Note: the PDK is modified. The flow below ran on ASAP7 with modified .lib files, in which the cells' delays, pin capacitances and power were randomly rescaled. The results are therefore not those of the original ASAP7. The other PDK files (.lef, .gds, wire RC) are unchanged.

[src/rtl/key_debounce_multi.sv]
// key_debounce_multi: multi-channel debouncer for active-low keys with one shared tick prescaler.
// Define LONG_PRESS_EN to build the per-channel long-press counters; `release` is a reserved word, so that port is key_release.
module key_debounce_lane #(
   parameter int STABLE_TICKS = 4,
   parameter int LONG_TICKS   = 50
) (
   input  logic clk,
   input  logic rstn,
   input  logic tick,
   input  logic key,
   output logic level,
   output logic press,
   output logic rel,
   output logic long_press
);
   localparam int DW = $clog2(STABLE_TICKS);
   localparam logic [DW-1:0] DMAX = DW'(STABLE_TICKS - 1);

   logic          pin_q, sync_m, sync, db, db_q;
   logic [DW-1:0] dcnt;

   assign level = ~db;

   // Pin capture flop ahead of the 2-flop synchronizer; all reset to released (1).
   always_ff @(posedge clk or negedge rstn) begin
      if (!rstn) begin
         pin_q  <= 1'b1;
         sync_m <= 1'b1;
         sync   <= 1'b1;
         db     <= 1'b1;
         db_q   <= 1'b1;
         dcnt   <= '0;
         press  <= 1'b0;
         rel    <= 1'b0;
      end else begin
         {sync, sync_m, pin_q} <= {sync_m, pin_q, key};
         db_q <= db;
         if (sync == db)
            dcnt <= '0;
         else if (tick) begin
            if (dcnt == DMAX) begin
               db   <= sync;
               dcnt <= '0;
            end else
               dcnt <= dcnt + 1'b1;
         end
         press <= db_q & ~db;
         rel   <= ~db_q & db;
      end
   end

`ifdef LONG_PRESS_EN
   localparam int LW = $clog2(LONG_TICKS + 1);
   localparam logic [LW-1:0] LMAX = LW'(LONG_TICKS);

   logic [LW-1:0] lcnt;

   // Saturating hold counter: pulse only on the step into LMAX, so no repeat while held.
   always_ff @(posedge clk or negedge rstn) begin
      if (!rstn) begin
         lcnt       <= '0;
         long_press <= 1'b0;
      end else begin
         long_press <= 1'b0;
         if (db)
            lcnt <= '0;
         else if (tick && lcnt != LMAX) begin
            lcnt       <= lcnt + 1'b1;
            long_press <= (lcnt == LMAX - 1'b1);
         end
      end
   end
`else
   assign long_press = 1'b0;
`endif
endmodule

module key_debounce_multi #(
   parameter int KEY_W        = 4,
   parameter int TICK_DIV     = 1000000,
   parameter int STABLE_TICKS = 4,
   parameter int LONG_TICKS   = 50
) (
   input  logic             clk,
   input  logic             rstn,
   input  logic [KEY_W-1:0] key,
   output logic [KEY_W-1:0] key_level,
   output logic [KEY_W-1:0] press,
   output logic [KEY_W-1:0] key_release,
   output logic [KEY_W-1:0] long_press
);
   localparam int TW = (TICK_DIV > 1) ? $clog2(TICK_DIV) : 1;

   logic [TW-1:0] tcnt;
   logic          tick;

   assign tick = (tcnt == TW'(TICK_DIV - 1));

   always_ff @(posedge clk or negedge rstn) begin
      if (!rstn)
         tcnt <= '0;
      else if (tick)
         tcnt <= '0;
      else
         tcnt <= tcnt + 1'b1;
   end

   for (genvar i = 0; i < KEY_W; i++) begin : g_lane
      key_debounce_lane #(
         .STABLE_TICKS(STABLE_TICKS),
         .LONG_TICKS  (LONG_TICKS)
      ) u_lane (
         .clk       (clk),
         .rstn      (rstn),
         .tick      (tick),
         .key       (key[i]),
         .level     (key_level[i]),
         .press     (press[i]),
         .rel       (key_release[i]),
         .long_press(long_press[i])
      );
   end
endmodule

[config.mk]
export PLATFORM = asap7
export DESIGN_NAME = key_debounce_multi
export DESIGN_NICKNAME = d
export VERILOG_FILES = /design/src/rtl/key_debounce_multi.sv
export SDC_FILE = /design/constraint.sdc
export NUM_CORES = 1
export LEC_CHECK = 0
export ABC_AREA = 1
export BUFFER_PORTS_ARGS = -buffer_cell BUFx2_ASAP7_75t_R
export CAP_MARGIN = 20
export CORE_MARGIN = 3
export CORE_UTILIZATION = 35
export CORNER = TC
export DETAILED_ROUTE_END_ITERATION = 6
export GPL_TIMING_DRIVEN = 1
export PLACE_DENSITY_LB_ADDON = 0.25
export SYNTH_ARGS = -nofsm -noshare
export SYNTH_HDL_FRONTEND = slang
export SYNTH_SLANG_ARGS = --single-unit
export TC_NLDM_LIB_FILES = /design/modified/asap7sc7p5t_AO_RVT_TT_nldm_211120.lib /design/modified/asap7sc7p5t_INVBUF_RVT_TT_nldm_220122.lib /design/modified/asap7sc7p5t_OA_RVT_TT_nldm_211120.lib /design/modified/asap7sc7p5t_SIMPLE_RVT_TT_nldm_211120.lib /design/modified/asap7sc7p5t_SEQ_RVT_TT_nldm_220123.lib
[constraint.sdc]
# times in ps, capacitances in fF
create_clock -name clk -period 230 [get_ports clk]
set_input_delay 69 -clock clk [delete_from_list [all_inputs] [get_ports clk]]
set_output_delay 69 -clock clk [all_outputs]
set_load 2 [all_outputs]
[asap7_excerpts/config.mk]
# Excerpt of asap7/config.mk
# A value set with ?= is a default, which the design's own settings replace.
export DONT_USE_CELLS          = *x1p*_ASAP7* *xp*_ASAP7*
export DONT_USE_CELLS          += SDF* ICG*
export PLACE_DENSITY ?= 0.60
export MIN_ROUTING_LAYER       ?= M2
export MIN_CLK_ROUTING_LAYER   ?= M4
export MAX_ROUTING_LAYER       ?= M7
[asap7_excerpts/tech.lef]
# Excerpt of asap7/lef/asap7_tech_1x_201209.lef
LAYER M1
  TYPE ROUTING ;
  DIRECTION VERTICAL ;
  PITCH 0.036 ;
  WIDTH 0.018 ;
END M1
LAYER M2
  TYPE ROUTING ;
  DIRECTION HORIZONTAL ;
  WIDTH 0.018 ;
  PITCH 0.045 0.036 ;
END M2
LAYER M3
  TYPE ROUTING ;
  DIRECTION VERTICAL ;
  PITCH 0.036 ;
  WIDTH 0.018 ;
END M3
LAYER M4
  TYPE ROUTING ;
  DIRECTION HORIZONTAL ;
  PITCH 0.048 ;
  WIDTH 0.024 ;
END M4
LAYER M5
  TYPE ROUTING ;
  DIRECTION VERTICAL ;
  PITCH 0.048 ;
  WIDTH 0.024 ;
END M5
LAYER M6
  TYPE ROUTING ;
  DIRECTION HORIZONTAL ;
  PITCH 0.064 ;
  WIDTH 0.032 ;
END M6
LAYER M7
  TYPE ROUTING ;
  DIRECTION VERTICAL ;
  PITCH 0.064 ;
  WIDTH 0.032 ;
  TYPE ROUTING ;
  DIRECTION VERTICAL ;
END M7
# Excerpt of asap7/lef/asap7sc7p5t_28_R_1x_220121a.lef
SITE asap7sc7p5t
  CLASS CORE ;
  SIZE 0.054 BY 0.270 ;
END asap7sc7p5t
[asap7_excerpts/setRC.tcl]
# Excerpt of asap7/setRC.tcl
# Resistance in kohm and capacitance in fF, per um of wire. Final timing uses extracted values instead.
set_layer_rc -layer M2 -resistance 4.62311E-02 -capacitance 1.84542E-01
set_layer_rc -layer M3 -resistance 3.63251E-02 -capacitance 1.53955E-01
set_layer_rc -layer M4 -resistance 2.03083E-02 -capacitance 1.89434E-01
set_layer_rc -layer M5 -resistance 1.93005E-02 -capacitance 1.71593E-01
set_layer_rc -layer M6 -resistance 1.18619E-02 -capacitance 1.76146E-01
set_layer_rc -layer M7 -resistance 1.25311E-02 -capacitance 1.47030E-01
set_wire_rc -signal -resistance 3.23151E-02 -capacitance 1.73323E-01
set_wire_rc -clock -resistance 5.13971E-02 -capacitance 1.44549E-01
[asap7_excerpts/modified/cells.lib]
/* modified .lib (not the original values) */
/* An excerpt, not the whole library; the values are the modified ones that the flow read. It holds,
   for a selection of cell families, the type with the most total area after synthesis of the first
   run. It also covers part of the worst setup path after synthesis of the first run. Some of that
   path's arcs have their delay table, with only the index points near the path's slews and loads.
   The other tables are samples, cut to their first index points. All files have the units and
   conditions of the first. Other cells, attributes and tables are omitted. */
/* /design/modified/asap7sc7p5t_AO_RVT_TT_nldm_211120.lib (modified) */
library (asap7sc7p5t_AO_RVT_TT_nldm_211120) {
  delay_model : table_lookup;
  capacitive_load_unit (1,ff);
  leakage_power_unit : "1pW";
  time_unit : "1ps";
  voltage_unit : "1V";
  input_threshold_pct_fall : 50;
  input_threshold_pct_rise : 50;
  nom_voltage : 0.7;
  output_threshold_pct_fall : 50;
  output_threshold_pct_rise : 50;
  slew_lower_threshold_pct_fall : 10;
  slew_lower_threshold_pct_rise : 10;
  slew_upper_threshold_pct_fall : 90;
  slew_upper_threshold_pct_rise : 90;
  lu_table_template (delay_template_7x7_x1) {
    variable_1 : input_net_transition;
    variable_2 : total_output_net_capacitance;
  }
  cell (AOI21x1_ASAP7_75t_R) {
    area : 0.11664;
    leakage_power () {
      value : 97.7584;
    }
    pin (Y) {
      direction : output;
      function : "(!A1 * !B) + (!A2 * !B)";
      timing () {
        related_pin : "A2";
        timing_sense : negative_unate;
        timing_type : combinational;
        cell_rise (delay_template_7x7_x1) {
          index_1 ("20, 40, 80");
          index_2 ("1.44, 2.88");
          values ( \
            "17.8565, 23.7299", \
            "22.2103, 28.9524", \
            "28.409, 36.8643" \
          );
        }
      }
    }
    pin (A1) {
      direction : input;
      capacitance : 1.2794;
    }
    pin (A2) {
      direction : input;
      capacitance : 1.10778;
    }
    pin (B) {
      direction : input;
      capacitance : 1.30453;
    }
  }
}
/* /design/modified/asap7sc7p5t_INVBUF_RVT_TT_nldm_220122.lib (modified) */
library (asap7sc7p5t_INVBUF_RVT_TT_nldm_211120) {
  lu_table_template (delay_template_7x7_x1) {
    variable_1 : input_net_transition;
    variable_2 : total_output_net_capacitance;
  }
  cell (BUFx2_ASAP7_75t_R) {
    area : 0.0729;
    leakage_power () {
      value : 70.9415;
    }
    pin (Y) {
      direction : output;
      function : "A";
      timing () {
        related_pin : "A";
        timing_sense : positive_unate;
        timing_type : combinational;
        cell_rise (delay_template_7x7_x1) {
          index_1 ("5, 10");
          index_2 ("1.44, 2.88");
          values ( \
            "15.5966, 18.6502", \
            "17.2338, 20.2232" \
          );
        }
      }
    }
    pin (A) {
      direction : input;
      capacitance : 0.475508;
    }
  }
  cell (INVx1_ASAP7_75t_R) {
    area : 0.04374;
    leakage_power () {
      value : 24.5562;
    }
    pin (Y) {
      direction : output;
      function : "!A";
      timing () {
        related_pin : "A";
        timing_sense : negative_unate;
        timing_type : combinational;
        cell_rise (delay_template_7x7_x1) {
          index_1 ("5, 10, 20");
          index_2 ("0.72, 1.44, 2.88");
          values ( \
            "5.38758, 7.67618, 12.1489", \
            "6.7855, 9.0604, 13.5041", \
            "9.0427, 11.9095, 16.5084" \
          );
        }
      }
    }
    pin (A) {
      direction : input;
      capacitance : 0.576533;
    }
  }
}
/* /design/modified/asap7sc7p5t_OA_RVT_TT_nldm_211120.lib (modified) */
library (asap7sc7p5t_OA_RVT_TT_nldm_211120) {
  lu_table_template (delay_template_7x7_x1) {
    variable_1 : input_net_transition;
    variable_2 : total_output_net_capacitance;
  }
  cell (OAI21x1_ASAP7_75t_R) {
    area : 0.11664;
    leakage_power () {
      value : 81.2493;
    }
    pin (Y) {
      direction : output;
      function : "(!A1 * !A2) + (!B)";
      timing () {
        related_pin : "A1";
        timing_sense : negative_unate;
        timing_type : combinational;
        cell_rise (delay_template_7x7_x1) {
          index_1 ("5, 10, 20");
          index_2 ("0.72, 1.44");
          values ( \
            "12.8112, 16.3449", \
            "14.6923, 18.2615", \
            "18.594, 22.3485" \
          );
        }
      }
    }
    pin (A1) {
      direction : input;
      capacitance : 1.03453;
    }
    pin (A2) {
      direction : input;
      capacitance : 0.885822;
    }
    pin (B) {
      direction : input;
      capacitance : 1.16314;
    }
  }
}
/* /design/modified/asap7sc7p5t_SIMPLE_RVT_TT_nldm_211120.lib (modified) */
library (asap7sc7p5t_SIMPLE_RVT_TT_nldm_211120) {
  lu_table_template (delay_template_7x7_x1) {
    variable_1 : input_net_transition;
    variable_2 : total_output_net_capacitance;
  }
  power_lut_template (power_template_7x7_x1) {
    variable_1 : input_transition_time;
    variable_2 : total_output_net_capacitance;
  }
  cell (AND3x1_ASAP7_75t_R) {
    area : 0.08748;
    leakage_power () {
      value : 73.5548;
    }
    pin (Y) {
      direction : output;
      function : "(A * B * C)";
      timing () {
        related_pin : "A";
        timing_sense : positive_unate;
        timing_type : combinational;
        cell_rise (delay_template_7x7_x1) {
          index_1 ("5, 10, 20");
          index_2 ("0.72, 1.44");
          values ( \
            "20.808, 24.4013", \
            "22.039, 25.6773", \
            "24.7618, 28.2955" \
          );
        }
      }
    }
    pin (A) {
      direction : input;
      capacitance : 0.583857;
    }
    pin (B) {
      direction : input;
      capacitance : 0.547485;
    }
    pin (C) {
      direction : input;
      capacitance : 0.546767;
    }
  }
  cell (NAND2x1_ASAP7_75t_R) {
    area : 0.08748;
    leakage_power () {
      value : 52.9166;
    }
    pin (Y) {
      direction : output;
      function : "(!A) + (!B)";
      timing () {
        related_pin : "B";
        timing_sense : negative_unate;
        timing_type : combinational;
        cell_fall (delay_template_7x7_x1) {
          index_1 ("20, 40");
          index_2 ("1.44, 2.88");
          values ( \
            "12.8466, 17.3908", \
            "16.5612, 22.7038" \
          );
        }
      }
    }
    pin (A) {
      direction : input;
      capacitance : 1.01989;
    }
    pin (B) {
      direction : input;
      capacitance : 1.02004;
    }
  }
  cell (NAND2x2_ASAP7_75t_R) {
    area : 0.1458;
    pin (Y) {
      direction : output;
      function : "(!A) + (!B)";
      timing () {
        related_pin : "B";
        timing_sense : negative_unate;
        timing_type : combinational;
        cell_rise (delay_template_7x7_x1) {
          index_1 ("5, 10, 20, 40, 80");
          index_2 ("1.44, 2.88, 5.76");
          values ( \
            "8.38729, 11.4047, 17.2298", \
            "10.0891, 13.0788, 18.838", \
            "13.1818, 16.5809, 22.3454", \
            "17.6256, 22.1935, 29.4805", \
            "23.939, 30.2798, 40.0913" \
          );
        }
      }
    }
    pin (A) {
      direction : input;
      capacitance : 1.97971;
    }
    pin (B) {
      direction : input;
      capacitance : 2.10071;
    }
  }
  cell (NOR2x2_ASAP7_75t_R) {
    area : 0.1458;
    leakage_power () {
      value : 98.4756;
    }
    pin (Y) {
      direction : output;
      function : "(!A * !B)";
      timing () {
        related_pin : "A";
        timing_sense : negative_unate;
        timing_type : combinational;
        cell_fall (delay_template_7x7_x1) {
          index_1 ("20, 40");
          index_2 ("1.44, 2.88, 5.76");
          values ( \
            "16.3038, 19.7112, 25.5185", \
            "21.6636, 26.2924, 33.5926" \
          );
        }
      }
      timing () {
        related_pin : "B";
        timing_sense : negative_unate;
        timing_type : combinational;
        cell_fall (delay_template_7x7_x1) {
          index_1 ("10, 20, 40");
          index_2 ("1.44, 2.88, 5.76");
          values ( \
            "11.0089, 13.9555, 19.8005", \
            "14.1646, 17.934, 24.0199", \
            "18.5017, 23.6898, 31.6114" \
          );
        }
      }
    }
    pin (A) {
      direction : input;
      capacitance : 2.31695;
    }
    pin (B) {
      direction : input;
      capacitance : 2.461;
    }
  }
  cell (OR3x1_ASAP7_75t_R) {
    area : 0.08748;
    leakage_power () {
      value : 44.4539;
    }
    pin (Y) {
      direction : output;
      function : "(A) + (B) + (C)";
      timing () {
        related_pin : "A";
        timing_sense : positive_unate;
        timing_type : combinational;
        cell_rise (delay_template_7x7_x1) {
          index_1 ("5, 10");
          index_2 ("0.72, 1.44, 2.88");
          values ( \
            "10.6438, 13.092, 17.7446", \
            "11.9843, 14.4279, 19.0878" \
          );
        }
      }
      internal_power () {
        related_pin : "C";
        rise_power (power_template_7x7_x1) {
          index_1 ("5, 10");
          index_2 ("0.72, 1.44");
          values ( \
            "0.183537, 0.191216", \
            "0.17677, 0.184306" \
          );
        }
      }
    }
    pin (A) {
      direction : input;
      capacitance : 0.520528;
    }
    pin (B) {
      direction : input;
      capacitance : 0.486695;
    }
    pin (C) {
      direction : input;
      capacitance : 0.486946;
    }
  }
  cell (TIEHIx1_ASAP7_75t_R) {
    area : 0.04374;
    leakage_power () {
      value : 0.84176;
    }
    pin (H) {
      direction : output;
      function : "1";
    }
  }
  cell (XOR2x2_ASAP7_75t_R) {
    area : 0.16038;
    leakage_power () {
      value : 191.436;
    }
    pin (Y) {
      direction : output;
      function : "(A * !B) + (!A * B)";
      timing () {
        related_pin : "A";
        timing_sense : positive_unate;
        timing_type : combinational;
        when : "!B";
        cell_rise (delay_template_7x7_x1) {
          index_1 ("5, 10, 20");
          index_2 ("1.44, 2.88");
          values ( \
            "17.47, 20.4328", \
            "18.3848, 21.3456", \
            "20.0812, 23.0282" \
          );
        }
      }
      internal_power () {
        related_pin : "B";
        when : "!A";
        rise_power (power_template_7x7_x1) {
          index_1 ("5, 10, 20");
          index_2 ("1.44, 2.88");
          values ( \
            "0.358487, 0.369698", \
            "0.353413, 0.365244", \
            "0.348367, 0.358901" \
          );
        }
      }
    }
    pin (A) {
      direction : input;
      capacitance : 1.16946;
    }
    pin (B) {
      direction : input;
      capacitance : 1.23448;
    }
  }
}
/* /design/modified/asap7sc7p5t_SEQ_RVT_TT_nldm_220123.lib (modified) */
library (asap7sc7p5t_SEQ_RVT_TT_nldm_220123) {
  lu_table_template (delay_template_7x7) {
    variable_1 : input_net_transition;
    variable_2 : total_output_net_capacitance;
  }
  power_lut_template (passive_power_template_7x1) {
    variable_1 : input_transition_time;
  }
  cell (DFFASRHQNx1_ASAP7_75t_R) {
    area : 0.37908;
    leakage_power () {
      value : 155.82;
    }
    pin (QN) {
      direction : output;
      function : "IQN";
      timing () {
        related_pin : "CLK";
        timing_sense : non_unate;
        timing_type : rising_edge;
        cell_fall (delay_template_7x7) {
          index_1 ("5, 10, 20");
          index_2 ("2.88, 5.76");
          values ( \
            "47.0513, 56.4517", \
            "48.2618, 57.6621", \
            "50.6143, 60.0164" \
          );
        }
      }
    }
    pin (CLK) {
      direction : input;
      capacitance : 0.398093;
      internal_power () {
        when : "(!D * !RESETN * !SETN * !QN)";
        rise_power (passive_power_template_7x1) {
          index_1 ("5, 10");
          values ( \
            "0.309736, 0.306365" \
          );
        }
      }
    }
    pin (D) {
      direction : input;
      capacitance : 0.483044;
    }
    pin (RESETN) {
      direction : input;
      capacitance : 0.636219;
    }
    pin (SETN) {
      direction : input;
      capacitance : 0.928327;
    }
    ff (IQN,IQNN) {
      clear : "!SETN";
      clocked_on : "CLK";
      next_state : "!D";
      preset : "!RESETN";
    }
  }
}
(results with the modified .lib)
# Word-level counts from Yosys, hierarchy flattened

Index checks and enable logic that the tools add are counted.
W data, S select, Z words.

Output and inout port bits: 16
Register bits: 56
Input port bits: 6
Word-level logic and storage cells: 88

Reductions and logical operators: 8
Bitwise operators: 20
Add/subtract/negate cells: 5
Eq/ne operators: 9
Muxes and demuxes: 13

Operators by type and width:

| cell                    | number |
|---|---|
| $mux W2                 | 12 |
| $add A20 B1 Y20 const B | 1 |
| $eq A20 B20 Y1 const B  | 1 |
| $mux W20                | 1 |
| $not A1 Y1              | 12 |
| $reduce_and A3 Y1       | 4 |
| $add A2 B1 Y2 const B   | 4 |
| $and A1 B1 Y1           | 8 |
| $eq A2 B2 Y1 const B    | 4 |
| $reduce_bool A2 Y1      | 4 |
| $eq A1 B1 Y1            | 4 |

# Longest topological paths before layout

Gate-level depths: netlist of the first run.

Word-level depth: 4
Depth in mapped cells: 8

# Modules after synthesis

Synthesis of the first run repeated with hierarchy kept, for this count alone.

Cell total of the unflattened synthesis: 259
Area, all modules: 39.104 µm²

By module, submodules not included:

| module             | seq. area each (µm²) | cells an instance | area each (µm²) | instances |
|---|---|---|---|---|
| key_debounce_lane  | 3.412                | 33                | 5.307           | 4 |
| key_debounce_multi | 7.582                | 127               | 17.875          | 1 |

# Worst setup path after synthesis of the first run

Ideal clock, no wire load.

Path kind: register -> register
From: reg tcnt[12]
To: reg g_lane[1].u_lane.dcnt[0]
Library setup time: 14.1 ps
Stages on the path, launching flop included: 8
Arrival time: 189.6 ps
Buffers on the path: 0
Slack: 26.3 ps
Cell sequence: DFFASRHQNx1 > NAND2x2 > NOR2x2 > NAND2x2 > NOR2x2 > AOI21x1 > NAND2x1 > NAND2x2

Longest elaborated chain between the ends: 2

Ends and longest elaborated chain:

| item                                | RTL line | text |
|---|---|---|
| from (decl)                         | 94       | `logic [TW-1:0] tcnt;` |
| from (signal assigned)              | 105      | `tcnt <= tcnt + 1'b1;` |
| $eq A20 B20 Y1                      | 97       | `assign tick = (tcnt == TW'(TICK_DIV - 1));` |
| $reduce_bool A2 Y1 (no source line) | --       |  |
| to (signal assigned)                | 45       | `dcnt <= dcnt + 1'b1;` |
| to (decl)                           | 20       | `logic [DW-1:0] dcnt;` |

No other way between the ends.
A chain may end at the register's enable or synchronous reset.

# Worst setup path in the final report of the first run

From: reg tcnt[1]
To: reg g_lane[0].u_lane.db

Longest elaborated chain between the ends: 2

Ends and longest elaborated chain:

| item                               | RTL line | text |
|---|---|---|
| $eq A20 B20 Y1                     | 97       |  |
| $reduce_and A3 Y1 (no source line) | --       |  |
| to (signal assigned)               | 42       | `db <= sync;` |
| to (decl)                          | 19       | `logic pin_q, sync_m, sync, db, db_q;` |

No other way between the ends.

# The excerpt's cells in the synthesized netlist of the first run

Instances and area:

| library cell     | number | area of all instances (µm²) |
|---|---|---|
| DFFASRHQNx1      | 56     | 21.228 |
| OR3x1            | 26     | 2.274 |
| XOR2x2           | 13     | 2.085 |
| INVx1            | 45     | 1.968 |
| NAND2x1          | 22     | 1.925 |
| NAND2x2          | 12     | 1.750 |
| BUFx2            | 16     | 1.166 |
| AOI21x1          | 8      | 0.933 |
| OAI21x1          | 5      | 0.583 |
| NOR2x2           | 2      | 0.292 |
| AND3x1           | 3      | 0.262 |
| TIEHIx1          | 1      | 0.044 |
| other types (14) | 62     | 6.765 |
| total            | 271    | 41.276 |

# Cell delays on the worst setup path before layout of the first run

Ideal clock, no wire load.

Path kind: register -> register
Clock arrival at the launching flip-flop: 0.0 ps

Arcs:

| library cell | pins      | edge in and out | input slew (ps) | load capacitance (fF) | cell delay (ps) | output arrival (ps) |
|---|---|---|---|---|---|---|
| DFFASRHQNx1  | CLK -> QN | rise -> fall    | 0.0             | 5.24                  | 53.6            | 53.6 |
| NAND2x2      | B -> Y    | fall -> rise    | 37.2            | 3.39                  | 22.7            | 76.2 |
| NOR2x2       | A -> Y    | rise -> fall    | 26.4            | 2.10                  | 19.8            | 96.0 |
| NAND2x2      | B -> Y    | fall -> rise    | 19.8            | 4.81                  | 20.4            | 116.4 |
| NOR2x2       | B -> Y    | rise -> fall    | 27.8            | 4.43                  | 23.8            | 140.2 |
| AOI21x1      | A2 -> Y   | fall -> rise    | 26.3            | 2.04                  | 21.8            | 162.0 |
| NAND2x1      | B -> Y    | rise -> fall    | 28.0            | 2.10                  | 16.7            | 178.7 |
| NAND2x2      | B -> Y    | fall -> rise    | 20.2            | 0.48                  | 11.0            | 189.6 |

Arrival time: 189.6 ps
Required time: 215.9 ps
Slack: 26.3 ps

(results with the modified .lib)
==> run summary, run 1 <==
The run finished with clean final reports. Summed over all nets, the switching power comes to roughly 0.00010 W. The leakage power of the design came out at roughly 19 nW. The placer congestion estimate is 0.531. Buffers inserted during clock tree synthesis total 5. The worst path uses approximately 96% of the clock period.

The remaining routing DRC violations came out at 0. The worst setup path is captured at a register. In this design, the critical path's most frequently occurring cell is OR4x1_ASAP7_75t_R. In the detailed route, the total length drawn on M4 is 53 um.

Derived from the worst setup path, the maximum achievable clock frequency is 4540 MHz. The y dimension of the die came out at 16.9 um. The clock passes through at most 2 buffers. In this run, distinct cell masters in the synthesized netlist total 26. A synthesized cell averages roughly 0.15 um^2. The overall routed net length came out at between 600 and 700 um. The buffering stage count on the worst path with inverters included came out at 1. The critical-path cell with the highest stage delay is OR4x1_ASAP7_75t_R. Global routing finished with a remaining overflow of 0.

The slew at the pin closest to its max-slew limit is 69.7 ps. STA classifies the critical path startpoint as a register. The portion of total power attributed to combinational logic came out at a little over 5%.

The number of DRC violations after detailed-routing iteration 0 came out at 98. The most frequently used flop master after synthesis is DFFASRHQNx1_ASAP7_75t_R. The worst register-to-register path ends at g_lane[0].u_lane.db. The effective utilization at floorplan came out at 36.3%. The pre-antenna-repair detailed-routing pass consisted of 2 iterations. The number of instances in the synthesized netlist came out at 271.

Per report_power, the sequential group accounts for ~53% of the total. The cell accounting for the most synthesized area is DFFASRHQNx1_ASAP7_75t_R. The clock skew after layout is a little under 4 ps. The post-cts hold buffer count is 0. The number of clock sinks is 56.

The part of the power in the clock network came out at between 40% and 50%. The instance count along the most critical hold path came out at 1. The cell family contributing the most delay on the critical path is simple AND/OR/NAND/NOR gates. Setup violations remaining at the end of the flow were counted as 0. The total global routing track utilization came out at under 10%. The floorplan step set the die width to approximately 17 um.

The post-cts gate resize count is 0. The post-DP HPWL came out at 512 um. The mapped netlist covers 41.3 um^2. After layout, the minimum clock period comes to 220 ps. 22 I/O pins were placed.

After synthesis, the cell types taking the most area are DFFASRHQNx1_ASAP7_75t_R 51%, OR3x1_ASAP7_75t_R 5.5%, OR4x1_ASAP7_75t_R 5.2%. The path class of the tightest hold or removal check is input pin to register. The worst hold slack came out at about 17 ps. The peak supply drop is about 0.0028 V. The first global-routing pass estimated ~1100 um of wire. The wire length the detailed router placed on M2 is between 200 and 300 um.

The count of endpoints failing hold in the final timing report is 0. The clock-pin slew on the worst setup and hold paths is about 26 ps. The max-slew violation count came out at 0. The critical path is of the register to register type. For this block, the via count after detailed routing is 2363. The number of warnings reported in the yosys synthesis log is 1. The number of synthesized register bits came out at 56. The post-placement cell count is 416. The layout has 580 filler cells.

In this run the number of H-tree levels came out at 2. The highest metal layer carrying signal wires in the routed design is M5. The internal reg-to-reg setup slack came out at 10 ps.

The cell sitting at the root of the clock tree is a BUFx4_ASAP7_75t_R. The end of the worst hold path is g_lane[1].u_lane.pin_q. The post-synthesis async set-or-reset flop share is 100%. The most critical setup path has its startpoint at tcnt[1]. The latest clock arrival within the worst-skew pair came out at approximately 53 ps. STA puts the critical path data arrival time at around 260 ps. Setup repair after global routing left no endpoint under its margin.

The routed wire length per instance came out at 1.55 um. The post-route netlist has between 20% and 30% of its cells at a drive strength greater than 1. The post-layout instance count excluding filler cells came out at between 400 and 500. TritonCTS built the clock tree.

The launch instance of the worst register-to-register path is tcnt[1]. For the final routed database, the setup TNS stands at 0 ps. Using the TritonRoute via totals, the vias-per-cell ratio works out to about 5.6. The required time at the endpoint of the critical path came out at 271 ps. The number of buffer cells added on primary ports came out at 17. The largest single stage delay on the critical path is between 50 and 60 ps. Dividing total power by cell area gives a power density of ~8200 nW/um^2.

Sequential elements use 51.4% of the synthesized area. The via count of the first global-routing pass came out at 2218. The critical hold path startpoint is key[1]. The logic depth of the worst register-to-register path came out at 5. The fraction of post-synthesis cell area in the top cell type by area is roughly half. The die footprint is between 200 and 300 um^2. Relative to the synthesized area, the layout overhead comes to 15.3%. In this run the worst path has a maximum fanout of 12. The cell-internal power is around 0.00029 W. The number of diodes added for antenna fixing came out at 0. Net switching is between 20% and 30% of the power. Once detail routing completed, the nets flagged for antenna violations numbered 0.

Entering global routing, the biggest net connects 27 pins. The post-CTS setup buffer count came out at 0. The number of maximum-capacitance constraint violations is 0.

The worst relative slew slack is about 78%. The placeable core area is between 100 and 150 um^2. The critical path goes through OR2x2, OR4x1, BUFx6f, OR4x1, NAND2x2.

The number of cell rows came out at 39. The net count of the finished layout is between 300 and 400. The length of routed M3 wiring came out at ~320 um.
## power groups by stage
| stage | Clock, W | Sequential, W | Combinational, W |
|---|---|---|---|
| 2_1_floorplan | 0 | 0.000213 | 0.0000125 |
| 3_3_place_gp | 0 | 0.000214 | 0.0000198 |
| 3_5_place_dp | 0 | 0.000214 | 0.0000199 |
| 4_1_cts | 0.000168 | 0.000207 | 0.0000199 |
| 5_1_grt | 0.000176 | 0.000207 | 0.0000220 |
| 6_report | 0.000163 | 0.000207 | 0.0000200 |
## worst max-delay path by stage
stage | slack (ps) | depth (start not counted) | endpoint
after CTS | 11 | 5 | g_lane[0].u_lane.db
after global placement | 18 | 5 | g_lane[0].u_lane.db
after floorplan | 26 | 7 | g_lane[1].u_lane.dcnt[0]
final | 10 | 5 | g_lane[0].u_lane.db
after detailed placement | 13 | 5 | g_lane[0].u_lane.db
after global routing | 4 | 5 | g_lane[0].u_lane.db
## cell families (layout without fill, tap and decap cells)
kind of cell    after synthesis  after routing  synth area share, %
compound gates               15             15                 4.13
flops                        56             56                 51.4
simple gates                110            110                 26.4
buf+inv                      67             84                 9.71
other cells                   2             60                0.212
xor+xnor                     21             21                 8.16
## per-layer routing
layer  GRT usage (%)  vias up
M7                 0        -
M6                 0        0
M5             0.866        0
M4              1.36       21
M3              5.57       85
M2              6.40     1335
M1                 -      922
## cell usage in the layout, fill, tap and decap left out, drive strengths merged
master / Yosys / routed
AOI21: 8 / 8
OR4: 22 / 22
INV: 46 / 47
BUF: 21 / 37
OAI21: 5 / 5
TIELO: 1 / 4
NAND3: 1 / 1
OR2: 18 / 18
TIEHI: 1 / 56
NOR2: 4 / 4
OR3: 28 / 28
AND3: 3 / 3
XNOR2: 8 / 8
DFFASRHQN: 56 / 56
OA21: 1 / 1
AO21: 1 / 1
NAND2: 34 / 34
XOR2: 13 / 13
## worst reg2reg max path, stage delays in order, from the launching register on
cell and delay [ps]:
DFFASRHQNx1_ASAP7_75t_R 50, OR2x2_ASAP7_75t_R 26, OR4x1_ASAP7_75t_R 53, BUFx6f_ASAP7_75t_R 30
OR4x1_ASAP7_75t_R 36, NAND2x2_ASAP7_75t_R 14
## metrics by stage
| stage | utilization [%] | power (W) | setup WS (ps) | cell area [um^2] |
|---|---|---|---|---|
| floorplan | - | 0.000226 | 26.3 | 43.8 |
| global placement | 41.0 | 0.000233 | 17.8 | 46.6 |
| detailed placement | 41.0 | 0.000234 | 13.1 | 46.6 |
| CTS | 41.8 | 0.000395 | 10.6 | 47.6 |
| global route | 41.8 | 0.000404 | 3.88 | 47.6 |
| finish | 41.8 | 0.000390 | 9.64 | 47.6 |
## Yosys cell counts (5+ instances only)
| library cell | count |
|---|---|
| AOI21x1_ASAP7_75t_R | 8 |
| BUFx2_ASAP7_75t_R | 16 |
| DFFASRHQNx1_ASAP7_75t_R | 56 |
| INVx1_ASAP7_75t_R | 45 |
| NAND2x1_ASAP7_75t_R | 22 |
| NAND2x2_ASAP7_75t_R | 12 |
| OAI21x1_ASAP7_75t_R | 5 |
| OR2x2_ASAP7_75t_R | 18 |
| OR3x1_ASAP7_75t_R | 26 |
| OR4x1_ASAP7_75t_R | 21 |
| XNOR2x2_ASAP7_75t_R | 8 |
| XOR2x2_ASAP7_75t_R | 13 |
## sequential cells by signal, summed over array words and instances, names as in the netlist
| name | count |
|---|---|
| tcnt | 20 |
| g_lane.u_lane.dcnt | 8 |
| g_lane.u_lane.db | 4 |
| g_lane.u_lane.db_q | 4 |
| g_lane.u_lane.pin_q | 4 |
| g_lane.u_lane.press | 4 |
| g_lane.u_lane.rel | 4 |
| g_lane.u_lane.sync | 4 |
| g_lane.u_lane.sync_m | 4 |
## final cells by class
class | instances | area [um^2] | area share [%]
timing repair buffer | 30 | 2.49 | 5.24
clock buffer | 7 | 0.904 | 1.90
inverter | 46 | 2.03 | 4.26
sequential | 56 | 21.2 | 44.6
clock inverter | 1 | 0.0875 | 0.184
tie | 60 | 2.62 | 5.51
multi-input combinational | 146 | 16.0 | 33.5
tap | 78 | 2.27 | 4.78
Note: power is estimated with default switching activity, not from simulation.
==> run 2, diff against run 1 <==
ABC_AREA = unset   (was 1)
(results with the modified .lib)
==> run 2 against run 1 <==
Effect of this change:
- sequential share of layout area up 4.8 points
- cell area is 9.7% lower
- worst hold slack got worse by 1.8 ps
- total power is 7.9% lower
- clock skew rose by 2.2 ps
- first-iteration DRC count is 87% lower
- core utilization up 2.2 points
- global-route usage shrank 0.41 points
- fmax decreased by 2.6%
- largest power group unchanged
==> run summary, run 2 <==
The combined area of all synthesized cells is 35.7 um^2 (-13%). The number of cell rows came out at 36 (-7.7%). The post-layout instance count excluding filler cells is 366 (-14%). After synthesis, the cell types taking the most area are DFFASRHQNx1_ASAP7_75t_R 59%, INVx1_ASAP7_75t_R 4.2%, XOR2x2_ASAP7_75t_R 4.0%. The number of warnings reported in the yosys synthesis log is 1 (unchanged). The latest clock arrival within the worst-skew pair came out at 51 ps (-2 ps). The sequential-to-total area share from yosys stat came out at 59.4% (+8.0 points). Sorting the synthesized cells by how often they occur yields 56 x DFFASRHQNx1_ASAP7_75t_R, 34 x INVx1_ASAP7_75t_R, 17 x BUFx2_ASAP7_75t_R, 10 x NOR2x1_ASAP7_75t_R, 10 x OR3x1_ASAP7_75t_R. The run finished with clean final reports. The most frequently used flop master after synthesis is DFFASRHQNx1_ASAP7_75t_R.

The count of unique library cells instantiated by Yosys came out at 25 (-3.8%). The number of instances in the synthesized netlist came out at 208 (-23%). The leakage power of the design is 17.2 nW (-11%).

The number of search-and-repair iterations in the first detailed-routing pass is 3 (+1). The worst setup path is of the register to register kind. The wire length on M4 came to 31 um (-42%). The sum of negative setup slack is 0 ps (unchanged).

The effective utilization at floorplan came to 36.6% (+0.29 points). The via-per-instance ratio is 5.25 (-5.8%). Yosys instantiated no cell more often than DFFASRHQNx1_ASAP7_75t_R. The overall routed net length came to 529 um (-20%). Traced cell by cell, the critical path runs through OR3x1, OR4x1, NOR2x1, AND5x1, OA21x2. The net count of the finished layout came to 300 (-15%). The number of buffer cells added on primary ports is 17 (unchanged). The register with the most flip-flops is tcnt.

On the critical path the largest part of the delay comes from simple AND/OR/NAND/NOR gates. The number of clock sinks is 56 (unchanged). The die footprint came out at 259 um^2 (-8.8%). The area growth from synthesis to layout is 20.3%. The instance count along the most critical hold path is 1 (unchanged).

The number of diodes added for antenna fixing came out at 0 (unchanged). The max-slew violation count came to 0 (unchanged). The post-DP HPWL was 411 um (-20%). The largest stage delay on the critical path is 49 ps (-3 ps). The biggest area contributor in the post-synthesis netlist is DFFASRHQNx1_ASAP7_75t_R. The routed wire length per instance came out at 1.45 um (-6.9%). The required time at the endpoint of the critical path came to 270 ps (about the same).

The largest registers in the layout are tcnt x20, g_lane.u_lane.dcnt x8. The number of CTS-inserted buffers was 5 (unchanged). The clock-pin slew on the worst setup and hold paths is 41 ps (+14 ps). The final non-filler cell area is 43.0 um^2 (-9.7%). The cell area after placement is 42.1 um^2 (-9.6%). The count of fill cells added during filler insertion is 515 (-11%). The remaining routing DRC violations came out at 0 (unchanged). The cell count along the critical path is 5 (unchanged).

The peak supply drop is 0.00262 V (-8.0%). The shortest clock period the worst path allows after layout came out at 226 ps (+5.90 ps). The element type at the critical path start is a register. The remaining antenna violation count is 0 (unchanged).

The class of the tightest hold or removal check is input pin to register. The critical-path cell with the highest stage delay is AND5x1_ASAP7_75t_R. Setup repair after global routing could not meet its margin everywhere.

The post-synthesis async set-or-reset flop share was 100% (unchanged). The via count of the first global-routing pass is 1804 (-19%). The slew at the pin closest to its max-slew limit came to 73.6 ps (+3.88 ps). The placeable core area came out at 97.6 um^2 (-14%). The number of top-level design ports is 22 (unchanged).

The logic depth of the worst register-to-register path was 5 (unchanged). The length of routed M3 wiring came out at 250 um (-22%). The maximum level of the CTS H-tree is 2 (unchanged). The worst hold slack was 14.8 ps (-1.78 ps).

The top routing layer in use is M5. The share of the cycle needed by the critical path after routing came to 98.4% (+2.6 points). The number of DRC violations after detailed-routing iteration 0 was 13 (-87%). The pin count of the biggest net entering global routing came out at 23 (-15%).

The total power density per cell area is 8360 nW/um^2 (+2.0%). The setup violation total in the final timing report came out at 0 (unchanged). Clock tree synthesis selected as its root buffer the cell BUFx2_ASAP7_75t_R. The vias after detailed routing was 1922 (-19%).

The worst relative slew slack came to 77.0% (-1.2 points). The buffering stage count on the worst path with inverters included is 0 (-1). The first-pass GRT wire length came out at 858 um (-21%).

The highest attainable clock frequency came out at 4420 MHz (-2.6%). The clock skew after layout is 6.14 ps (+2.18 ps). The horizontal die dimension is 16.1 um (-4.5%). The y dimension of the die is 16.1 um (-4.5%). The buffer depth of the longest clock path came out at 2 (unchanged). The post-synthesis average cell area came out at 0.172 um^2 (+13%). The count of endpoints failing hold in the final timing report came out at 0 (unchanged). The number of maximum-capacitance constraint violations is 0 (unchanged). The wire length the detailed router placed on M2 is 225 um (-15%). The total global routing track utilization is 2.50% (-0.41 points). The number of synthesized register bits came out at 56 (unchanged). The worst setup path is captured at a register. The number of flip-flops under the largest register name is 20 (unchanged). The post-route total power is 0.000359 W (-7.9%).

The library cells used most frequently in the layout, excluding fill and tap cells, are 56 x DFFASRHQNx1_ASAP7_75t_R, 56 x TIEHIx1_ASAP7_75t_R, 34 x INVx1_ASAP7_75t_R, 22 x BUFx2_ASAP7_75t_R, 22 x BUFx3_ASAP7_75t_R. The share of post-route cells with drive strength above 1 is 28.2% (+0.49 points). TritonCTS built the clock tree. The placer congestion estimate was 0.523 (-1.6%). The overflow left after global routing was 0 (unchanged). The fraction of post-synthesis cell area in the top cell type by area is 59.4% (+8.0 points). The arrival time of data at the critical path endpoint is 266 ps (+5 ps). The worst-path maximum fanout is 5 (-7). The post-placement cell count is 358 (-14%).
## run 2: cells by family (layout without fill, tap and decap cells)
| family | Yosys count | count (layout) | synth area share (%) |
|---|---|---|---|
| and+or+nand+nor | 62 | 62 | 17.2 |
| DFF | 56 | 56 | 59.4 |
| buffers and inverters | 54 | 82 | 8.61 |
| xor gates and xnor gates | 19 | 19 | 8.69 |
| AOI/OAI and AO/OA | 15 | 15 | 5.84 |
| other | 2 | 60 | 0.245 |
## run 2: final timing paths
kind                                         from                      end  slack [ps]
max                                      tcnt[18]      g_lane[2].u_lane.db           4
min                                        key[3]   g_lane[3].u_lane.pin_q          15
max reg2reg                              tcnt[18]      g_lane[2].u_lane.db           4
min reg2reg                g_lane[2].u_lane.pin_q  g_lane[2].u_lane.sync_m          25
max in group asynchronous                    rstn   g_lane[2].u_lane.pin_q         134
min in group asynchronous                    rstn                  tcnt[6]          25
## run 2: report_power, final
part           switching, W  internal (W)   total, W
clock             0.0000784     0.0000557   0.000134
sequential       0.00000137      0.000204   0.000206
combinational     0.0000139    0.00000527  0.0000192
## run 2: repair_timing
item / CTS / global route
setup buffers: 0 / 1
gates resized for setup: 0 / 0
setup endpoints to repair: 0 / 11
hold buffers: 0 / 0
## run 2: cell type report
type | instances | area, um^2 | share of cell area (%)
Timing Repair Buffer | 41 | 3.46 | 8.04
Inverter | 34 | 1.49 | 3.46
Sequential cell | 56 | 21.2 | 49.4
Tie cell | 60 | 2.62 | 6.11
Tap cell | 72 | 2.10 | 4.89
Clock buffer | 6 | 0.685 | 1.59
Clock inverter | 1 | 0.0583 | 0.136
Multi-Input combinational cell | 96 | 11.3 | 26.4
## run 2: metal layers
metal,up-vias,global-route usage [%]
M1,751,-
M2,1093,5.55
M3,62,4.66
M4,16,0.882
M5,0,1.15
M6,0,0
M7,-,0
## run 2: through the flow
stage                     util (%)  worst slack [ps]
after global routing          44.0             -1.63
after CTS                     43.9              1.42
after floorplan                  -              6.03
after detailed placement      43.2              4.83
after global placement        43.2              7.10
final                         44.0              3.74
## run 2: worst register-to-register path, delay by kind of cell, from the launching register on
kind,cells,stage delay (ps)
simple gates,4,138
flops,1,47
compound gates,1,32
==> run 3, diff against run 2 <==
SYNTH_HIERARCHICAL = 1   (was unset)
SYNTH_MINIMUM_KEEP_SIZE = 0   (was unset)
(results with the modified .lib)
==> run 3 against run 2 <==
Effect of this change:
- the flow now finishes with violations (setup timing)
- count of clock-buffer cells in the layout stayed put
- core utilization is 1.1 points higher
- area after synthesis is 3.5% lower
- sequential share of layout area is 1.0 points higher
==> run summary, run 3 <==
The horizontal die dimension came to 15.9 um (-1.1%). The number of clock sinks was 56 (unchanged). The share of the cycle needed by the critical path after routing came out at 100% (+2.1 points). The basic-gate share of the synthesized area counting and, or, nand and nor cells was 15.7% (-1.5 points).

The number of warnings reported in the yosys synthesis log came to 36 (+35). The launch instance of the worst register-to-register path is tcnt[17]. The length of routed M3 wiring came out at 234 um (-6.4%). Among all flip-flop cells after synthesis, the most frequent one is DFFASRHQNx1_ASAP7_75t_R. After synthesis, the largest family of logic cells by area is simple AND/OR/NAND/NOR gates.

The area share of fa/ha/maj cells after synthesis came out at 0% (unchanged). The flow ran to the end, but the final reports show violations. The via-per-instance ratio is 5.15 (-1.9%).

The worst setup margin came out at -1.03 ps (-4.76 ps). The worst hold path terminates at g_lane[2].u_lane/pin_q. The logic depth of the worst register-to-register path is 5 (unchanged). The number of maximum-capacitance constraint violations came out at 0 (unchanged).

The post-DP HPWL came out at 360 um (-12%). The number of instances in the synthesized netlist is 206 (-0.96%). The top cell types in the final layout, fill and taps aside, are 56 x DFFASRHQNx1_ASAP7_75t_R, 56 x TIEHIx1_ASAP7_75t_R, 25 x INVx1_ASAP7_75t_R, 22 x BUFx2_ASAP7_75t_R, 18 x BUFx3_ASAP7_75t_R. The net count of the finished layout came to 300 (unchanged).

The first-pass GRT wire length came to 803 um (-6.4%). STA classifies the critical path startpoint as a register. The arrival time of data at the critical path endpoint came out at 279 ps (+13 ps). The leakage power of the design is 18.2 nW (+5.3%). The startpoint identified for the worst hold timing path is key[2]. The internal reg-to-reg setup slack came to -1 ps (-5 ps). The peak supply drop came out at 0.00269 V (+2.9%). The number of buffer cells added on primary ports is 17 (unchanged). The post-synthesis async set-or-reset flop share is 100% (unchanged). The buffer depth of the longest clock path was 2 (unchanged).

The cell area after placement came out at 40.8 um^2 (-3.1%). The number of DRC violations after detailed-routing iteration 0 is 40 (+27). The area fraction in compound gates after synthesis was 6.85% (+1.0 points). The remaining antenna violation count came out at 0 (unchanged). The total power density per cell area is 8670 nW/um^2 (+3.8%). The critical path is of the register to register type. The maximum level of the CTS H-tree came out at 2 (unchanged). The post-placement cell count came to 352 (-1.7%). The setup violation total in the final timing report came out at 2 (+2). The share of the synthesized netlist area taken by xor and xnor gates was 7.61% (-1.1 points).

In the final layout, the registers with the most flip-flops are tcnt x20, g_lane.u_lane/dcnt x8. The class of the tightest hold or removal check is input pin to register. The clock skew after layout is 5.92 ps (-0.220 ps). The wire length the detailed router placed on M2 came to 201 um (-11%). The number of CTS-inserted buffers is 5 (unchanged). The y dimension of the die came out at 15.9 um (-1.1%).

The highest attainable clock frequency came out at 4330 MHz (-2.1%). The wire length on M4 is 39 um (+26%). The total global routing track utilization is 2.45% (-0.048 points). The capture point of the worst reg-to-reg path is tcnt[18]. The required time at the endpoint of the critical path is 278 ps (+8 ps).

The largest stage delay on the critical path came out at 49 ps (about the same). The worst relative slew slack came to 67.1% (-9.9 points). The vias after detailed routing is 1881 (-2.1%).

The number of search-and-repair iterations in the first detailed-routing pass is 2 (-1). The cell family contributing the most delay on the critical path is simple AND/OR/NAND/NOR gates. The post-synthesis average cell area came out at 0.167 um^2 (-2.5%). The critical path goes through OR3x1, OR4x1, OR5x2, BUFx3, OA211x2. The share of post-route cells with drive strength above 1 is 32.5% (+4.3 points).

The checks that failed: setup timing. The worst-path maximum fanout was 6 (+1). The sequential-to-total area share from yosys stat is 61.6% (+2.1 points). The routed wire length per instance came to 1.35 um (-6.9%). The shortest clock period the worst path allows after layout came out at 231 ps (+4.76 ps). TritonCTS built the clock tree. The effective utilization at floorplan was 36.9% (+0.34 points). The overall routed net length came out at 491 um (-7.2%). The buffering stage count on the worst path with inverters included was 1 (+1).

The fraction of post-synthesis cell area in the top cell type by area is 61.6% (+2.1 points). Ranked by total cell area, the synthesized netlist is headed by DFFASRHQNx1_ASAP7_75t_R 62%, XOR2x2_ASAP7_75t_R 3.7%, INVx1_ASAP7_75t_R 3.3%. The register with the most flip-flops in the final layout is tcnt. The count of unique library cells instantiated by Yosys is 28 (+12%).

The placeable core area is 93.4 um^2 (-4.3%). The latest clock arrival within the worst-skew pair is 52 ps (about the same). The count of endpoints failing hold in the final timing report is 0 (unchanged).

The sum of negative setup slack was -1.08 ps (-1.08 ps). CTS placed an instance of BUFx2_ASAP7_75t_R at the clock tree root. The number of flip-flops under the largest register name came out at 20 (unchanged). The cell accounting for the most synthesized area is DFFASRHQNx1_ASAP7_75t_R.

The via count of the first global-routing pass came out at 1702 (-5.7%). The number of synthesized register bits is 56 (unchanged). The post-route total power is 0.000365 W (+1.7%). The overflow left after global routing is 0 (unchanged). The combined area of all synthesized cells is 34.5 um^2 (-3.5%). The worst setup path is captured at a register.

The worst hold slack is 12.7 ps (-2.13 ps). The pin count of the biggest net entering global routing came out at 57 (+150%). The clock-pin slew on the worst setup and hold paths is 43 ps (+3 ps). The remaining routing DRC violations is 0 (unchanged). The die footprint is 254 um^2 (-2.2%). The slew at the pin closest to its max-slew limit came out at 105 ps (+31.5 ps). The post-layout instance count excluding filler cells is 365 (-0.27%).

The instance count along the most critical hold path was 1 (unchanged). DFFASRHQNx1_ASAP7_75t_R is the most common cell in the netlist. From synthesis to final layout, the design area changed by 22.1%.

The placer congestion estimate is 0.534 (+2.1%). Setup repair after global routing could not meet its margin everywhere. The number of diodes added for antenna fixing is 0 (unchanged).

The max-slew violation count is 0 (unchanged). The post-cts hold buffer count came out at 0 (unchanged). The critical-path cell with the highest stage delay is DFFASRHQNx1_ASAP7_75t_R. The number of top-level design ports came out at 22 (unchanged).

The number of cell rows is 35 (-2.8%). The final non-filler cell area came out at 42.1 um^2 (-2.0%). The commonest cells after synthesis are 56 x DFFASRHQNx1_ASAP7_75t_R, 26 x INVx1_ASAP7_75t_R, 13 x OR3x1_ASAP7_75t_R, 12 x INVx2_ASAP7_75t_R, 11 x AND2x2_ASAP7_75t_R.
[run 3: cell count changes in the layout (fill, tap and decap cells not counted), sizes merged, moves of 3 or more]
cell / before / now
OA31: 4 / 0
INV: 35 / 41
AOI21: 0 / 6
AND4: 0 / 5
NOR3: 4 / 1
AND5: 4 / 0
OR4: 9 / 5
BUF: 47 / 42
AO21: 0 / 5
XNOR2: 10 / 4
AND2: 6 / 11
XOR2: 9 / 12
OR3: 10 / 13
NOR2: 11 / 7
[run 3: how the worst max path moves through the flow]
stage | start | endpoint | slack (ps) | cells after the start
2_1_floorplan | tcnt[16] | g_lane[0].u_lane/db | -13 | 7
3_3_place_gp | tcnt[17] | g_lane[0].u_lane/db | 5 | 7
3_5_place_dp | tcnt[17] | g_lane[0].u_lane/db | 3 | 7
4_1_cts | tcnt[10] | g_lane[2].u_lane/dcnt[1] | 0.6 | 6
5_1_grt | tcnt[17] | tcnt[18] | -4 | 5
6_report | tcnt[17] | tcnt[18] | -1 | 5
[run 3: layout make-up]
type                            count  area, um^2
Multi-Input combinational cell     96        10.4
Inverter                           38        1.90
Sequential cell                    56        21.2
Timing Repair Buffer               36        2.96
Timing Repair inverter              1      0.0583
Fill cell                         499        51.3
Clock buffer                        6       0.685
Clock inverter                      2       0.175
Tap cell                           70        2.04
Tie cell                           60        2.62
[run 3: per-layer routing]
layer  part of all wire [%]  GRT usage, %
M6                        0             0
M2                       41          5.36
M4                      7.9          1.20
M5                      3.1         0.985
M7                        0             0
M3                       48          4.50
[run 3: cells by family after synthesis]
family          after synthesis
other cells                   9
flops                        56
buf+inv                      45
compound gates               22
xor+xnor                     16
simple gates                 58
[run 3: worst register-to-register path: cells and delay by family (launching register included)]
kind            cells  stage delay [ps]
compound gates      1               46
buf+inv             1               27
simple gates        3              106
flops               1               49
[run 3: timing repair]
| item | CTS | global route |
|---|---|---|
| endpoints found under the hold margin | 0 | 0 |
| gates cloned | 0 | 1 |
| gates resized for setup | 0 | 1 |
| endpoints found under the setup margin | 8 | 10 |
| setup buffers | 2 | 2 |
[run 3: power by group]
part / internal, W / leakage, nW / switching, W / total, W
Clock: 0.0000593 / 0.542 / 0.0000834 / 0.000143
Sequential: 0.000204 / 4.61 / 0.00000172 / 0.000206
Combinational: 0.00000364 / 13.0 / 0.0000127 / 0.0000164
Total: 0.000267 / 18.2 / 0.0000979 / 0.000365
[run 3: metrics by stage]
stage	worst slack, ps	util (%)
2_1_floorplan	-12.6	-
3_3_place_gp	5.49	43.7
3_5_place_dp	3.39	43.7
4_1_cts	0.613	44.8
5_1_grt	-4.20	45.1
6_report	-1.03	45.1
